$ cat src/rtl/rv_pio_pkg.sv
// rv_pio_pkg: shared types, register offsets and byte-mask helper for rv_pio.
// Offsets are byte addresses within one channel window. Bits [1:0] of the
// bus address are ignored, so only offset bits [4:2] select a register.
package rv_pio_pkg;

    // Same layout as the rv_types.svh bus types; declared here so the block
    // elaborates on its own.
    typedef logic [31:0] u32_t;
    typedef logic [3:0]  u4_t;

    localparam logic [4:0] PIO_OUT  = 5'h00;
    localparam logic [4:0] PIO_SET  = 5'h04;
    localparam logic [4:0] PIO_CLR  = 5'h08;
    localparam logic [4:0] PIO_TGL  = 5'h0C;
    localparam logic [4:0] PIO_IN   = 5'h10;
    localparam logic [4:0] PIO_IE   = 5'h14;
    localparam logic [4:0] PIO_IP   = 5'h18;
    localparam logic [4:0] PIO_EDGE = 5'h1C;

    localparam logic [7:0] PIO_STRIDE = 8'h20;

    // Expand 4 byte enables into a 32-bit bit mask.
    function automatic u32_t byte_mask(input u4_t we);
        u32_t m;
        for (int i = 0; i < 4; i++) begin
            m[i*8 +: 8] = {8{we[i]}};
        end
        return m;
    endfunction

endpackage

$ cat src/rtl/rv_pio_ch.sv
// rv_pio_ch: one PIO channel -- OUT/IE/IP/EDGE registers, input synchroniser,
// edge detector and combinational read mux.
// Ports: clk/reset, wr (accepted write to this channel), ofs (register
// offset), wdat (byte-masked write data), wmask (byte mask), arm (edge events
// allowed), pin_in/pin_out, rdata (read mux), irq_ch (registered), irq_pend.
module rv_pio_ch
    import rv_pio_pkg::*;
#(
    parameter int             W       = 8,
    parameter logic [W-1:0]   RST_VAL = '0
) (
    input  logic          clk,
    input  logic          reset,
    input  logic          wr,
    input  logic [4:0]    ofs,
    input  logic [W-1:0]  wdat,
    input  logic [W-1:0]  wmask,
    input  logic          arm,
    input  logic [W-1:0]  pin_in,
    output logic [W-1:0]  pin_out,
    output logic [W-1:0]  rdata,
    output logic          irq_ch,
    output logic          irq_pend
);

    logic [W-1:0] out_q, ie_q, ip_q, edge_q;
    logic [W-1:0] sync1, sync2, prev;
    logic [W-1:0] ev, w1c, ip_nxt;

    // Per-bit edge select; events are held off while the top-level warm-up
    // counter runs so pins already high at reset do not latch IP.
    assign ev  = arm ? ((edge_q & sync2 & ~prev) | (~edge_q & ~sync2 & prev)) : '0;
    assign w1c = (wr && ofs == PIO_IP) ? wdat : '0;
    // A new event wins over a same-cycle write-1-to-clear of that bit.
    assign ip_nxt = (ip_q & ~w1c) | ev;

    assign irq_pend = |(ip_q & ie_q);
    assign pin_out  = out_q;

    always_comb begin
        rdata = '0;
        case (ofs)
            PIO_OUT:  rdata = out_q;
            PIO_IN:   rdata = sync2;
            PIO_IE:   rdata = ie_q;
            PIO_IP:   rdata = ip_q;
            PIO_EDGE: rdata = edge_q;
            default:  rdata = '0;
        endcase
    end

    always_ff @(posedge clk or posedge reset) begin
        if (reset) begin
            out_q  <= RST_VAL;
            ie_q   <= '0;
            ip_q   <= '0;
            edge_q <= '1;
            sync1  <= '0;
            sync2  <= '0;
            prev   <= '0;
            irq_ch <= 1'b0;
        end else begin
            sync1  <= pin_in;
            sync2  <= sync1;
            prev   <= sync2;
            ip_q   <= ip_nxt;
            irq_ch <= irq_pend;
            if (wr) begin
                case (ofs)
                    PIO_OUT:  out_q  <= (out_q  & ~wmask) | (wdat & wmask);
                    PIO_SET:  out_q  <= out_q | wdat;
                    PIO_CLR:  out_q  <= out_q & ~wdat;
                    PIO_TGL:  out_q  <= out_q ^ wdat;
                    PIO_IE:   ie_q   <= (ie_q   & ~wmask) | (wdat & wmask);
                    PIO_EDGE: edge_q <= (edge_q & ~wmask) | (wdat & wmask);
                    default:  ;
                endcase
            end
        end
    end

endmodule

$ cat src/rtl/rv_pio.sv
// rv_pio: Nch-channel parallel I/O peripheral on the rv32 data bus.
// Ports: clk/reset, bus (adr, cs, rdy, we, re, dw, dr -- dr registered, zero
// when no read was accepted last cycle), pin_in/pin_out, irq_ch, irq.
// Channel select comes from adr[7:5]; windows at or beyond Nch are inert.
module rv_pio
    import rv_pio_pkg::*;
#(
    parameter int          Nch     = 4,
    parameter int          W       = 8,
    parameter logic [31:0] OUT_RST = 32'h0
) (
    input  logic             clk,
    input  logic             reset,
    input  logic [7:0]       adr,
    input  logic             cs,
    input  logic             rdy,
    input  logic [3:0]       we,
    input  logic             re,
    input  logic [31:0]      dw,
    output logic [31:0]      dr,
    input  logic [Nch*W-1:0] pin_in,
    output logic [Nch*W-1:0] pin_out,
    output logic [Nch-1:0]   irq_ch,
    output logic             irq
);

    localparam logic [3:0] NCH4 = 4'(Nch);

    u32_t       m, d, rd_val;
    logic       wr_acc, rd_acc, in_rng;
    logic [2:0] ch_idx;
    logic [4:0] ofs;
    logic [1:0] warm;
    logic       arm;

    logic [W-1:0]   ch_rd [Nch];
    logic [Nch-1:0] ch_pend;

    // adr[1:0] and the unused upper write-data bits are intentionally dropped.
    logic unused_bits;
    assign unused_bits = ^{adr[1:0], d, m};

    assign m      = byte_mask(we);
    assign d      = dw & m;
    assign wr_acc = cs & rdy & (|we);
    assign rd_acc = cs & rdy & re;
    assign ch_idx = adr[7:5];
    assign ofs    = {adr[4:2], 2'b00};
    assign in_rng = ({1'b0, ch_idx} < NCH4);
    assign arm    = (warm == 2'd3);

    for (genvar c = 0; c < Nch; c++) begin : g_ch
        rv_pio_ch #(
            .W       (W),
            .RST_VAL (OUT_RST[W-1:0])
        ) u_ch (
            .clk      (clk),
            .reset    (reset),
            .wr       (wr_acc && in_rng && (ch_idx == 3'(c))),
            .ofs      (ofs),
            .wdat     (d[W-1:0]),
            .wmask    (m[W-1:0]),
            .arm      (arm),
            .pin_in   (pin_in[c*W +: W]),
            .pin_out  (pin_out[c*W +: W]),
            .rdata    (ch_rd[c]),
            .irq_ch   (irq_ch[c]),
            .irq_pend (ch_pend[c])
        );
    end

    // OR-reduce the selected channel's read value; out-of-range reads give 0.
    always_comb begin
        rd_val = '0;
        for (int c = 0; c < Nch; c++) begin
            if (in_rng && ch_idx == 3'(c)) begin
                rd_val[W-1:0] = rd_val[W-1:0] | ch_rd[c];
            end
        end
    end

    // irq is registered from the same pending terms as irq_ch so both
    // assert on the same edge.
    always_ff @(posedge clk or posedge reset) begin
        if (reset) begin
            dr   <= '0;
            irq  <= 1'b0;
            warm <= 2'd0;
        end else begin
            dr   <= rd_acc ? rd_val : 32'h0;
            irq  <= |ch_pend;
            if (warm != 2'd3) begin
                warm <= warm + 2'd1;
            end
        end
    end

endmodule

$ cat config.mk
export PLATFORM = asap7
export DESIGN_NAME = rv_pio
export DESIGN_NICKNAME = d
export VERILOG_FILES = /design/src/rtl/rv_pio_pkg.sv /design/src/rtl/rv_pio_ch.sv /design/src/rtl/rv_pio.sv
export SDC_FILE = /design/constraint.sdc
export NUM_CORES = 1
export LEC_CHECK = 0
export ABC_AREA = 0
export BUFFER_PORTS_ARGS = -buffer_cell BUFx4_ASAP7_75t_R
export CORE_ASPECT_RATIO = 0.75
export CORE_MARGIN = 3
export CORE_UTILIZATION = 60
export CORNER = TC
export DETAILED_ROUTE_END_ITERATION = 16
export PLACE_DENSITY = 0.82
export SYNTH_ARGS = -nofsm -noshare
export SYNTH_HDL_FRONTEND = slang
export SYNTH_SLANG_ARGS = --single-unit
export TNS_END_PERCENT = 50
$ cat constraint.sdc
# times in ps, capacitances in fF
create_clock -name clk -period 2030 [get_ports clk]
set_clock_uncertainty 10 [all_clocks]
set_input_delay 101.5 -clock clk [delete_from_list [all_inputs] [get_ports clk]]
set_output_delay 101.5 -clock clk [all_outputs]
set_load 2 [all_outputs]
### Word-level counts from Yosys, hierarchy flattened

Index checks and enable logic that the tools add are counted.
W data, S select, Z words.

| word-level totals | value |
|---|---|
| word-level logic and storage cells | 198 |
| output and inout bits | 69 |
| register bits after elaboration | 239 |

| operators by class | value |
|---|---|
| add/sub/neg operators | 1 |
| mux-type cells | 21 |
| bitwise logic cells | 94 |
| order comparisons | 1 |
| reduce and logical (&&, ||, !) cells | 34 |
| equality and inequality tests | 12 |

Operators with widths:

| operator | number |
|---|---|
| $and A8 B8 Y8 | 42 |
| $or A8 B8 Y8 | 27 |
| $pmux W8 S5 | 4 |
| $not A8 Y8 | 18 |
| $pmux W8 S4 | 4 |
| $mux W8 | 13 |
| $reduce_or A32 Y1 | 1 |
| $reduce_or A8 Y1 | 4 |
| $xor A8 B8 Y8 | 4 |
| $reduce_and A2 Y1 | 12 |
| $logic_and A1 B1 Y1 | 13 |
| $eq A3 B2 Y1 const B | 4 |
| $eq A3 B3 Y1 const B | 4 |
| $eq A3 B1 Y1 const B | 2 |
| $logic_not A5 Y1 | 1 |
| $reduce_bool A4 Y1 | 1 |
| $reduce_or A4 Y1 | 1 |
| $and A1 B1 Y1 | 3 |
| $logic_not A3 Y1 | 1 |
| $lt A3 B3 Y1 const B | 1 |
| $add A2 B1 Y2 const B | 1 |
| $eq A2 B2 Y1 const B | 1 |
| $ne A2 B2 Y1 const B | 1 |

### Depth between registers and ports, before layout

Gate-level depths: netlist of the first run.

| depth | value |
|---|---|
| depth in word-level cells | 10 |
| depth in mapped cells | 8 |
| gate-level depth less buffers | 5 |

### Modules after synthesis

A second synthesis of the first run with hierarchy kept.

| second synthesis, totals | value |
|---|---|
| cell total of the unflattened synthesis | 1,376 |
| area total of the unflattened synthesis | 193.593 um^2 |

Modules (own cells, without submodules):

| module | cells an instance | area an instance (um^2) | instances | seq. area each (um^2) |
|---|---|---|---|---|
| rv_pio_ch | 313 | 44.731 | 4 | 21.608 |
| rv_pio | 124 | 14.667 | 1 | 4.170 |

### Least setup slack after synthesis of the first run

OpenSTA, ideal clock, no wires.

| path | value |
|---|---|
| path type | in2reg |
| start | input port adr[4] |
| end | register g_ch[0].u_ch.edge_q[0] |
| buffers on the path | 2 |
| arrival | 285.4 ps |
| path slack | 1,715.7 ps |
| stages on the path | 7 |
| cell sequence | BUFx6f AND2x4 AND5x2 NAND2x2 BUFx6f NAND2x1 OA21x2 |

| on the way | value |
|---|---|
| word-level cells in the longest chain between the ends | 2 |

Ends and longest elaborated chain:

| element | RTL line | source |
|---|---|---|
| start, declared | rv_pio.sv:14 | `input logic [7:0] adr,` |
| $eq A3 B3 Y1 | rv_pio_ch.sv:69 | `case (ofs)` |
| $reduce_and A2 Y1 (no line) | n/a |  |
| end signal, assigned | rv_pio_ch.sv:75 | `PIO_EDGE: edge_q <= (edge_q & ~wmask) \| (wdat & wmask);` |
| end, declared | rv_pio_ch.sv:26 | `logic [W-1:0] out_q, ie_q, ip_q, edge_q;` |

Every way passes these cells.
A chain may end at the register's enable or synchronous reset.

### Worst setup path after layout of the first run

| path | value |
|---|---|
| start | input port adr[2] |
| end | register g_ch[0].u_ch.ie_q[4] |

| on the way | value |
|---|---|
| word-level cells in the longest chain between the ends | 2 |

Ends and longest elaborated chain:

| element | RTL line | source |
|---|---|---|
| $eq A3 B3 Y1 | rv_pio_ch.sv:69 |  |
| $reduce_and A2 Y1 (no line) | n/a |  |
| end signal, assigned | rv_pio_ch.sv:74 | `PIO_IE: ie_q <= (ie_q & ~wmask) \| (wdat & wmask);` |
| end, declared | rv_pio_ch.sv:26 |  |

Every way passes these cells.

==> flow_metrics.py, run 1 <==
metrics = {
    "status": {
        "status": "finished with violations",
        "violations": "max-slew violations",
    },
    "worst_setup_path": {
        "critical_path.slowest_cell": "BUFx4",
        "reg2regPathDepth": 2,
        "r2r_setup_slack_ps": 1765,
        "end_kind": "flop",
        "crit_chain": "BUFx4 -> NAND2x2 -> OR4x1 -> OR2x2 -> NAND2x1 -> OA21x2",
        "cp-start-kind": "input port",
        "crit_type": "in -> reg",
        "cp.required_ps": 2098,
        "worst-path-max-fanout": 68,
        "cp.arrival_ps": 422,
        "path_buf_inv": 1,
        "crit_family": "simple AND/OR/NAND/NOR gates",
        "slowest_delay_ps": 73,
        "timing.rr.end": "g_ch[3].u_ch.ip_q[2]",
        "r2r-start": "warm[1]",
    },
    "final_layout": {
        "fin_cells": 1654,
        "seq_area_um2": 90.60,
        "synthToLayoutAreaGrowth_pct": 14.86,
        "multi_input_comb_area_um2": 72.74,
        "n_fill_cell": 1504,
        "drive_above_1_share_pct": 26.58,
        "fin_nets": 1613,
        "layout_common_cells": "DFFASRHQNx1 (239), TIEHIx1 (239), INVx1 (162)",
        "n_antenna_cell": 0,
    },
    "synth": {
        "synthCells": 1188,
        "synth_top_area_share_pct": 50.86,
        "yosys.area.top_type": "DFFASRHQNx1",
        "synth_area_um2": 178.1,
        "ys_types": 42,
        "ys_top_cells_by_area": "DFFASRHQNx1 (51%), OA21x2 (7.6%), NAND2x1 (6.8%), AO21x1 (5.4%), INVx1 (4.0%)",
        "synth_seq_cells": 239,
        "avgSynthCellArea_um2": 0.1499,
        "synth_warnings": 1,
        "yosysSeqAreaShare_pct": 50.86,
    },
    "sta": {
        "hold_viol": 0,
        "setup_viol": 0,
        "setup_tns_ps": 0,
        "clock.fmax_mhz": 2821,
        "maxSlewHeadroom_pct": -9.620,
        "grt_setup_unrepaired": "false",
        "min_period_ps": 354.4,
        "drv_slew": 37,
        "max_slew.worst_pin.slew_ps": 350.8,
        "min_period_over_period_pct": 17.46,
    },
    "global_route": {
        "grtUsageTotal_pct": 9.773,
        "grt_pass1_vias": 11070,
        "grt_pass1_wl_um": 6619,
        "grt_max_degree": 145,
        "overflow": 0,
    },
    "drt": {
        "wl_um": 4545,
        "vias_per_cell": 7.811,
        "ant_nets": 0,
        "num_vias": 12920,
        "firstDrtPassIters": 5,
        "routedWlPerCell_um": 2.748,
        "drt_iter0_drc": 459,
        "route.detailed.drc": 0,
    },
    "clocking": {
        "cts_setup_buffers": 0,
        "cts_buffers": 27,
        "cts_resized": 0,
        "clockBufferDepth": 3,
        "insertion_delay_ps": 103,
        "clk_pin_slew_ps": 15,
        "cts_tree": "built",
        "cts.sinks": 239,
        "h-tree-depth": 1,
        "root_buffer": "BUFx4",
    },
    "power_and_ir_drop": {
        "p_leak_nw": 148.6,
        "p_per_area_mw_per_mm2": 1462,
        "ir_worst_vdd_mv": 0.6291,
    },
    "floorplanning": {
        "die_w_um": 25.90,
        "dieArea_um2": 541.7,
        "num_rows": 54,
        "start_util_pct": 61.65,
        "num_io_pins": 150,
        "fp.coreArea_um2": 288.9,
        "dieHeight_um": 20.92,
    },
    "job": {
        "maxCapViolations": 0,
    },
    "placed_design": {
        "dp.cells": 1579,
        "io_buffers": 99,
        "place_congestion": 0.6267,
        "hpwlAfterDp_um": 3289,
    },
    "hold_path": {
        "hp-class": "in -> async",
    },
}
==> worst max path at each step <==
stage	startpoint	slack (ps)	cells after the start	end
detailed placement	adr[2]	1591	6	g_ch[0].u_ch.ie_q[0]
global route	g_ch[2].u_ch.pin_out[0]	1665	2	pin_out[16]
floorplan	reset	958	1	g_ch[0].u_ch.edge_q[0]
CTS	g_ch[0].u_ch.pin_out[6]	1677	2	pin_out[6]
global placement	adr[2]	1593	6	g_ch[0].u_ch.ie_q[4]
finish	adr[2]	1676	6	g_ch[0].u_ch.ie_q[4]
==> cell usage after synthesis, drive strengths merged <==
| cell | n |
|---|---|
| OR4 | 7 |
| TIELO | 1 |
| OA222 | 4 |
| AO221 | 6 |
| OA21 | 132 |
| NAND3 | 1 |
| AND3 | 39 |
| INV | 166 |
| AO211 | 2 |
| AND4 | 3 |
| OA31 | 7 |
| NOR2 | 36 |
| OA22 | 4 |
| AND2 | 32 |
| BUF | 79 |
| AO33 | 1 |
| OR3 | 16 |
| DFFASRHQN | 239 |
| NAND2 | 149 |
| AOI221 | 3 |
| OA33 | 7 |
| AND5 | 2 |
| OA221 | 1 |
| AO21 | 109 |
| AO22 | 4 |
| AO32 | 6 |
| AOI21 | 41 |
| OAI22 | 30 |
| OA211 | 13 |
| TIEHI | 1 |
| OAI21 | 34 |
| OR2 | 13 |
==> flip-flops by register name, indices dropped and copies added (netlist names) <==
signal	flops
g_ch.u_ch.irq_ch	4
dr	8
irq	1
g_ch.u_ch.sync2	32
g_ch.u_ch.ip_q	32
g_ch.u_ch.sync1	32
g_ch.u_ch.edge_q	32
g_ch.u_ch.pin_out	32
g_ch.u_ch.prev	32
warm	2
g_ch.u_ch.ie_q	32
==> final cells by class <==
| type | instances | area share [%] |
|---|---|---|
| tie cells | 263 | 5.622 |
| multi-input cells | 702 | 35.55 |
| well taps | 108 | 1.539 |
| flip-flops and latches | 239 | 44.28 |
| inverters | 166 | 3.599 |
| repair buffers | 133 | 6.221 |
| clock buffers | 43 | 3.185 |
==> where the power goes <==
group | internal, mW | total (mW) | switching, mW
clock | 0.0597 | 0.107 | 0.0471
combinational | 0.0250 | 0.0567 | 0.0316
sequential | 0.126 | 0.136 | 0.00915
==> layer usage <==
| metal | share of wire [%] | global-route usage [%] | wire length (um) | up-vias |
|---|---|---|---|---|
| M7 | 0 | 0 | 0 | - |
| M6 | 0.066 | 0 | 3 | 0 |
| M5 | 4.6 | 2.513 | 210 | 8 |
| M4 | 18 | 3.506 | 830 | 181 |
| M3 | 47 | 19.55 | 2157 | 1306 |
| M2 | 30 | 22.18 | 1343 | 7056 |
| M1 | - | - | - | 4368 |
==> stage by stage <==
stage          util [%]  setup WS, ps  area, um2  hold slack (ps)  power (mW)
3_3_place_gp      67.75          1593      195.8            36.70      0.1920
5_1_grt           70.81          1665      204.6            6.692      0.3063
3_5_place_dp      67.75          1591      195.8            36.91      0.1928
4_1_cts           70.81          1677      204.6            11.99      0.2983
2_1_floorplan         -         957.9      189.5            36.63      0.1788
6_report          70.81          1676      204.6            12.32      0.2990
==> cells by family after synthesis <==
family | Yosys count | synth area share [%]
other | 2 | 0.04911
buffers and inverters | 245 | 8.251
and+or+nand+nor | 298 | 15.55
DFF | 239 | 50.86
AOI/OAI and AO/OA | 404 | 25.28
==> timing repair <==
| action | in CTS | in global routing |
|---|---|---|
| endpoints found under the setup margin | 0 | 0 |
| hold endpoints to repair | 32 | 0 |
| hold buffers | 32 | 0 |
No activity file was read; power rests on OpenSTA's default activity.
==> run 2, diff against run 1 <==
- clock period: 2030 -> 330 ps (I/O delays scaled with it)
==> flow_metrics.py, run 2 (synthesis results as in run 1) <==
metrics = {
    "status": {
        "status": "finished clean",
    },
    "drt": {
        "vias_per_cell": 7.414,
        "num_vias": 14000,
        "wl_um": 4936,
        "m4WireLength_um": 922,
        "ant_nets": 0,
        "drt_iter0_drc": 466,
        "firstDrtPassIters": 4,
        "routedWlPerCell_um": 2.614,
        "drt-m2-wl_um": 1424,
        "wl_m3_um": 2350,
        "route.detailed.drc": 0,
    },
    "sta": {
        "grt_setup_unrepaired": "false",
        "whs_ps": 4.567,
        "maxSlewHeadroom_pct": 59.02,
        "drv_slew": 0,
        "clock.fmax_mhz": 3711,
        "max_slew.worst_pin.slew_ps": 131.1,
        "setup_viol": 0,
        "hold_viol": 0,
        "min_period_ps": 269.5,
        "min_period_over_period_pct": 81.66,
        "setup_tns_ps": 0,
    },
    "worst_setup_path": {
        "cp.required_ps": 304,
        "end_kind": "primary output",
        "cp.arrival_ps": 243,
        "reg2regPathDepth": 5,
        "worst-path-max-fanout": 3,
        "cp-start-kind": "flop",
        "crit_type": "reg -> out",
    },
    "final_layout": {
        "n_antenna_cell": 0,
        "fin_util_pct": 76.81,
        "fin_nets": 1845,
        "mostFrequentLayoutCell": "BUFx2",
        "synthToLayoutAreaGrowth_pct": 24.60,
        "layout_common_cells": "BUFx2 (261), DFFASRHQNx1 (239), TIEHIx1 (239)",
        "fin_cells": 1888,
        "drive_above_1_share_pct": 36.24,
        "n_fill_cell": 1391,
    },
    "floorplanning": {
        "start_util_pct": 61.65,
        "num_rows": 54,
        "fp.coreArea_um2": 288.9,
        "dieArea_um2": 541.7,
        "dieHeight_um": 20.92,
        "num_io_pins": 150,
        "die_w_um": 25.90,
    },
    "job": {
        "maxCapViolations": 0,
    },
    "global_route": {
        "grtUsageTotal_pct": 10.71,
        "grt_pass1_wl_um": 7289,
        "grt_pass1_vias": 12470,
        "overflow": 0,
        "grt_max_degree": 65,
    },
    "power_and_ir_drop": {
        "ir_worst_vdd_mv": 4.111,
        "p_leak_nw": 166.1,
        "totalPowerFinal_mw": 1.880,
        "p_per_area_mw_per_mm2": 8470,
    },
    "placed_design": {
        "place_congestion": 0.6350,
        "dp.cells": 1594,
        "hpwlAfterDp_um": 3387,
        "io_buffers": 99,
    },
    "hold_path": {
        "hp-class": "in -> reg",
        "hold_path_depth": 6,
    },
    "clocking": {
        "cts_tree": "built",
        "h-tree-depth": 1,
        "cts.sinks": 239,
        "clk_pin_slew_ps": 16,
        "clockBufferDepth": 3,
        "cts_buffers": 27,
        "root_buffer": "BUFx4",
        "insertion_delay_ps": 104,
    },
}
[run 2: path summary, 6_finish.rpt]
kind,from,end,slack (ps)
max in group asynchronous,reset,g_ch[1].u_ch.edge_q[6],167
min in group asynchronous,reset,g_ch[2].u_ch.edge_q[2],21
worst min register to register,g_ch[0].u_ch.sync1[0],g_ch[0].u_ch.sync2[0],27
worst max register to register,g_ch[3].u_ch.sync2[5],dr[5],68
worst max-delay path,g_ch[3].u_ch.pin_out[1],pin_out[25],61
worst min-delay path,adr[7],dr[4],5
[run 2: routing by layer]
metal | vias to the layer above | part of all wire [%] | track usage, %
M1 | 4834 | - | -
M3 | 1463 | 48 | 21.56
M5 | 2 | 4.8 | 2.961
M6 | 0 | 0.020 | 0
M2 | 7511 | 29 | 23.46
M4 | 188 | 19 | 4.409
M7 | - | 0 | 0
[run 2: worst max-delay path, cell delays in order, from the launching register on]
cell and delay [ps]:
DFFASRHQNx1 66, INVx1 34, BUFx4 38
[run 2: final cells by class]
type | instances | area [um2] | area share, %
Sequential cell | 239 | 90.60 | 40.82
Multi-Input combinational cell | 702 | 72.74 | 32.77
Timing Repair Buffer | 365 | 30.14 | 13.58
Tie cell | 263 | 11.50 | 5.183
Inverter | 166 | 7.421 | 3.344
Clock buffer | 45 | 6.386 | 2.877
Tap cell | 108 | 3.149 | 1.419
[run 2: power breakdown]
group,internal [mW],total (mW),switching (mW)
sequential,0.776,0.833,0.0565
combinational,0.190,0.399,0.209
clock,0.354,0.648,0.293
total,1.32,1.88,0.559
[run 2: timing repair]
action                    in CTS  in global routing
hold endpoints to repair     309                  1
hold buffers                 248                  1
setup buffers                  0                  0
[run 2: metrics by stage]
step / setup slack, ps / area [um2]
2_1_floorplan: 59.78 / 189.6
3_3_place_gp: 41.32 / 197.3
3_5_place_dp: 36.42 / 197.3
4_1_cts: 60.66 / 221.9
5_1_grt: 51.99 / 221.9
6_report: 60.51 / 221.9
==> run 3, diff against run 2 <==
- CORE_UTILIZATION: 60 -> 54
- PLACE_DENSITY: 0.82 -> 0.78
- clock period: 330 -> 220 ps (I/O delays scaled with it)
==> flow_metrics.py, run 3 (synthesis results as in run 1) <==
metrics = {
    "status": {
        "status": "finished with violations",
        "violations": "negative setup slack",
    },
    "global_route": {
        "grt_pass1_vias": 13850,
        "grt_max_degree": 44,
        "grtUsageTotal_pct": 10.94,
        "overflow": 0,
        "grt_pass1_wl_um": 8092,
    },
    "power_and_ir_drop": {
        "p_leak_nw": 212.8,
        "switching_share_pct": 29.60,
        "intPower_mw": 2.287,
        "pwr-share-seq_pct": 37.8,
        "totalPowerFinal_mw": 3.249,
        "p_per_area_mw_per_mm2": 13050,
        "switchingPower_mw": 0.9616,
        "combPwrFrac_pct": 27.2,
        "p_clk_share_pct": 35.0,
        "ir_worst_vdd_mv": 8.938,
    },
    "floorplanning": {
        "fp.coreArea_um2": 321.6,
        "dieArea_um2": 586.0,
        "start_util_pct": 55.38,
        "num_io_pins": 150,
        "dieHeight_um": 21.73,
        "die_w_um": 26.97,
        "num_rows": 57,
    },
    "worst_setup_path": {
        "crit_type": "reg -> out",
        "crit_chain": "BUFx3 -> INVx3 -> BUFx6f",
        "cp-start-kind": "flop",
        "cp.required_ps": 199,
        "r2r-start": "g_ch[1].u_ch.pin_out[0]",
        "cp.arrival_ps": 230,
        "critical_path.slowest_cell": "DFFASRHQNx1",
        "timing.rr.end": "dr[0]",
        "startpoint": "g_ch[3].u_ch.pin_out[2]",
        "end_kind": "primary output",
        "worst-path-max-fanout": 2,
        "crit_family": "flip-flops",
        "reg2regPathDepth": 7,
        "r2r_setup_slack_ps": -30,
        "path_buf_inv": 3,
        "slowest_delay_ps": 68,
    },
    "hold_path": {
        "hp-class": "in -> reg",
        "hold_path_depth": 7,
        "hp-start": "pin_in[25]",
        "hold_end": "g_ch[3].u_ch.sync1[1]",
    },
    "sta": {
        "grt_setup_unrepaired": "true",
        "setup_viol": 46,
        "min_period_ps": 251.3,
        "drv_slew": 0,
        "min_period_over_period_pct": 114.2,
        "layout_setup_ws_ps": -31.33,
        "whs_ps": 4.674,
        "max_slew.worst_pin.slew_ps": 149.7,
        "maxSlewHeadroom_pct": 53.21,
        "setup_tns_ps": -733.7,
        "hold_viol": 0,
        "clock.fmax_mhz": 3979,
    },
    "clocking": {
        "cts.sinks": 239,
        "root_buffer": "BUFx4",
        "cts_tree": "built",
        "clk_pin_slew_ps": 19,
        "clockBufferDepth": 3,
        "insertion_delay_ps": 107,
        "cts_buffers": 28,
        "h-tree-depth": 1,
    },
    "drt": {
        "num_vias": 15630,
        "vias_per_cell": 7.283,
        "routedWlPerCell_um": 2.635,
        "route.detailed.drc": 0,
        "firstDrtPassIters": 5,
        "drt_iter0_drc": 511,
        "ant_nets": 0,
        "wl_um": 5654,
    },
    "final_layout": {
        "layout_common_cells": "BUFx2 (261), DFFASRHQNx1 (239), TIEHIx1 (239)",
        "fin_nets": 2093,
        "n_antenna_cell": 0,
        "mostFrequentLayoutCell": "BUFx2",
        "drive_above_1_share_pct": 45.62,
        "synthToLayoutAreaGrowth_pct": 39.72,
    },
    "placed_design": {
        "hpwlAfterDp_um": 3801,
        "dp_slack_ps": -40.67,
        "place_congestion": 0.6372,
        "io_buffers": 99,
    },
    "job": {
        "maxCapViolations": 0,
    },
}
run 3: changes by cell type in the layout (fill, tap and decap cells not counted), sizes merged:
cell and change:
BUF +248, INV +4
run 3: per-stage QoR:
stage	area [um2]	std cells	utilization (%)
final	248.9	2146	77.38
after global routing	248.9	2146	77.38
after CTS	246.4	2122	76.60
after detailed placement	213.0	1760	66.24
after global placement	213.0	1760	66.24
after floorplan	189.6	1449	-
run 3: layout make-up:
type,instances,area [um2]
clock inverters,4,0.3062
inverters,166,7.932
fillers,1443,72.74
well taps,114,3.324
repair buffers,612,55.00
multi-input cells,702,72.75
tie cells,263,11.50
flip-flops and latches,239,90.60
clock buffers,46,7.465
run 3: how the worst max path moves through the flow:
stage / endpoint / cells after the start
floorplan: dr[1] / 5
global placement: dr[0] / 8
detailed placement: g_ch[2].u_ch.edge_q[5] / 6
CTS: pin_out[8] / 3
global route: pin_out[8] / 3
finish: pin_out[26] / 3
run 3: layer usage:
| metal | global-route usage (%) | routed length (um) |
|---|---|---|
| M7 | 0 | 6 |
| M6 | 0 | 7 |
| M5 | 2.977 | 256 |
| M4 | 4.919 | 1048 |
| M3 | 22.37 | 2753 |
| M2 | 23.13 | 1582 |
run 3: power by group through the flow:
stage	logic [mW]	registers (mW)	clock network, mW
global placement	0.611	1.26	0
finish	0.885	1.23	1.14
CTS	0.823	1.22	1.13
global route	0.912	1.23	1.18
floorplan	0.379	1.26	0
detailed placement	0.619	1.26	0
run 3: worst register-to-register path: cells and delay by family (launching register included):
family          cells  stage delay, ps
flops               1              61
buf+inv             3              54
compound gates      3              87
simple gates        1              32
run 3: repair_timing:
item                                   in CTS  in global routing
gates resized for setup                   102                 17
setup endpoints to repair                  52                 53
endpoints found under the hold margin     392                  3
hold buffers                              251                  3
pin swaps                                  15                  6
setup buffers                              69                 22
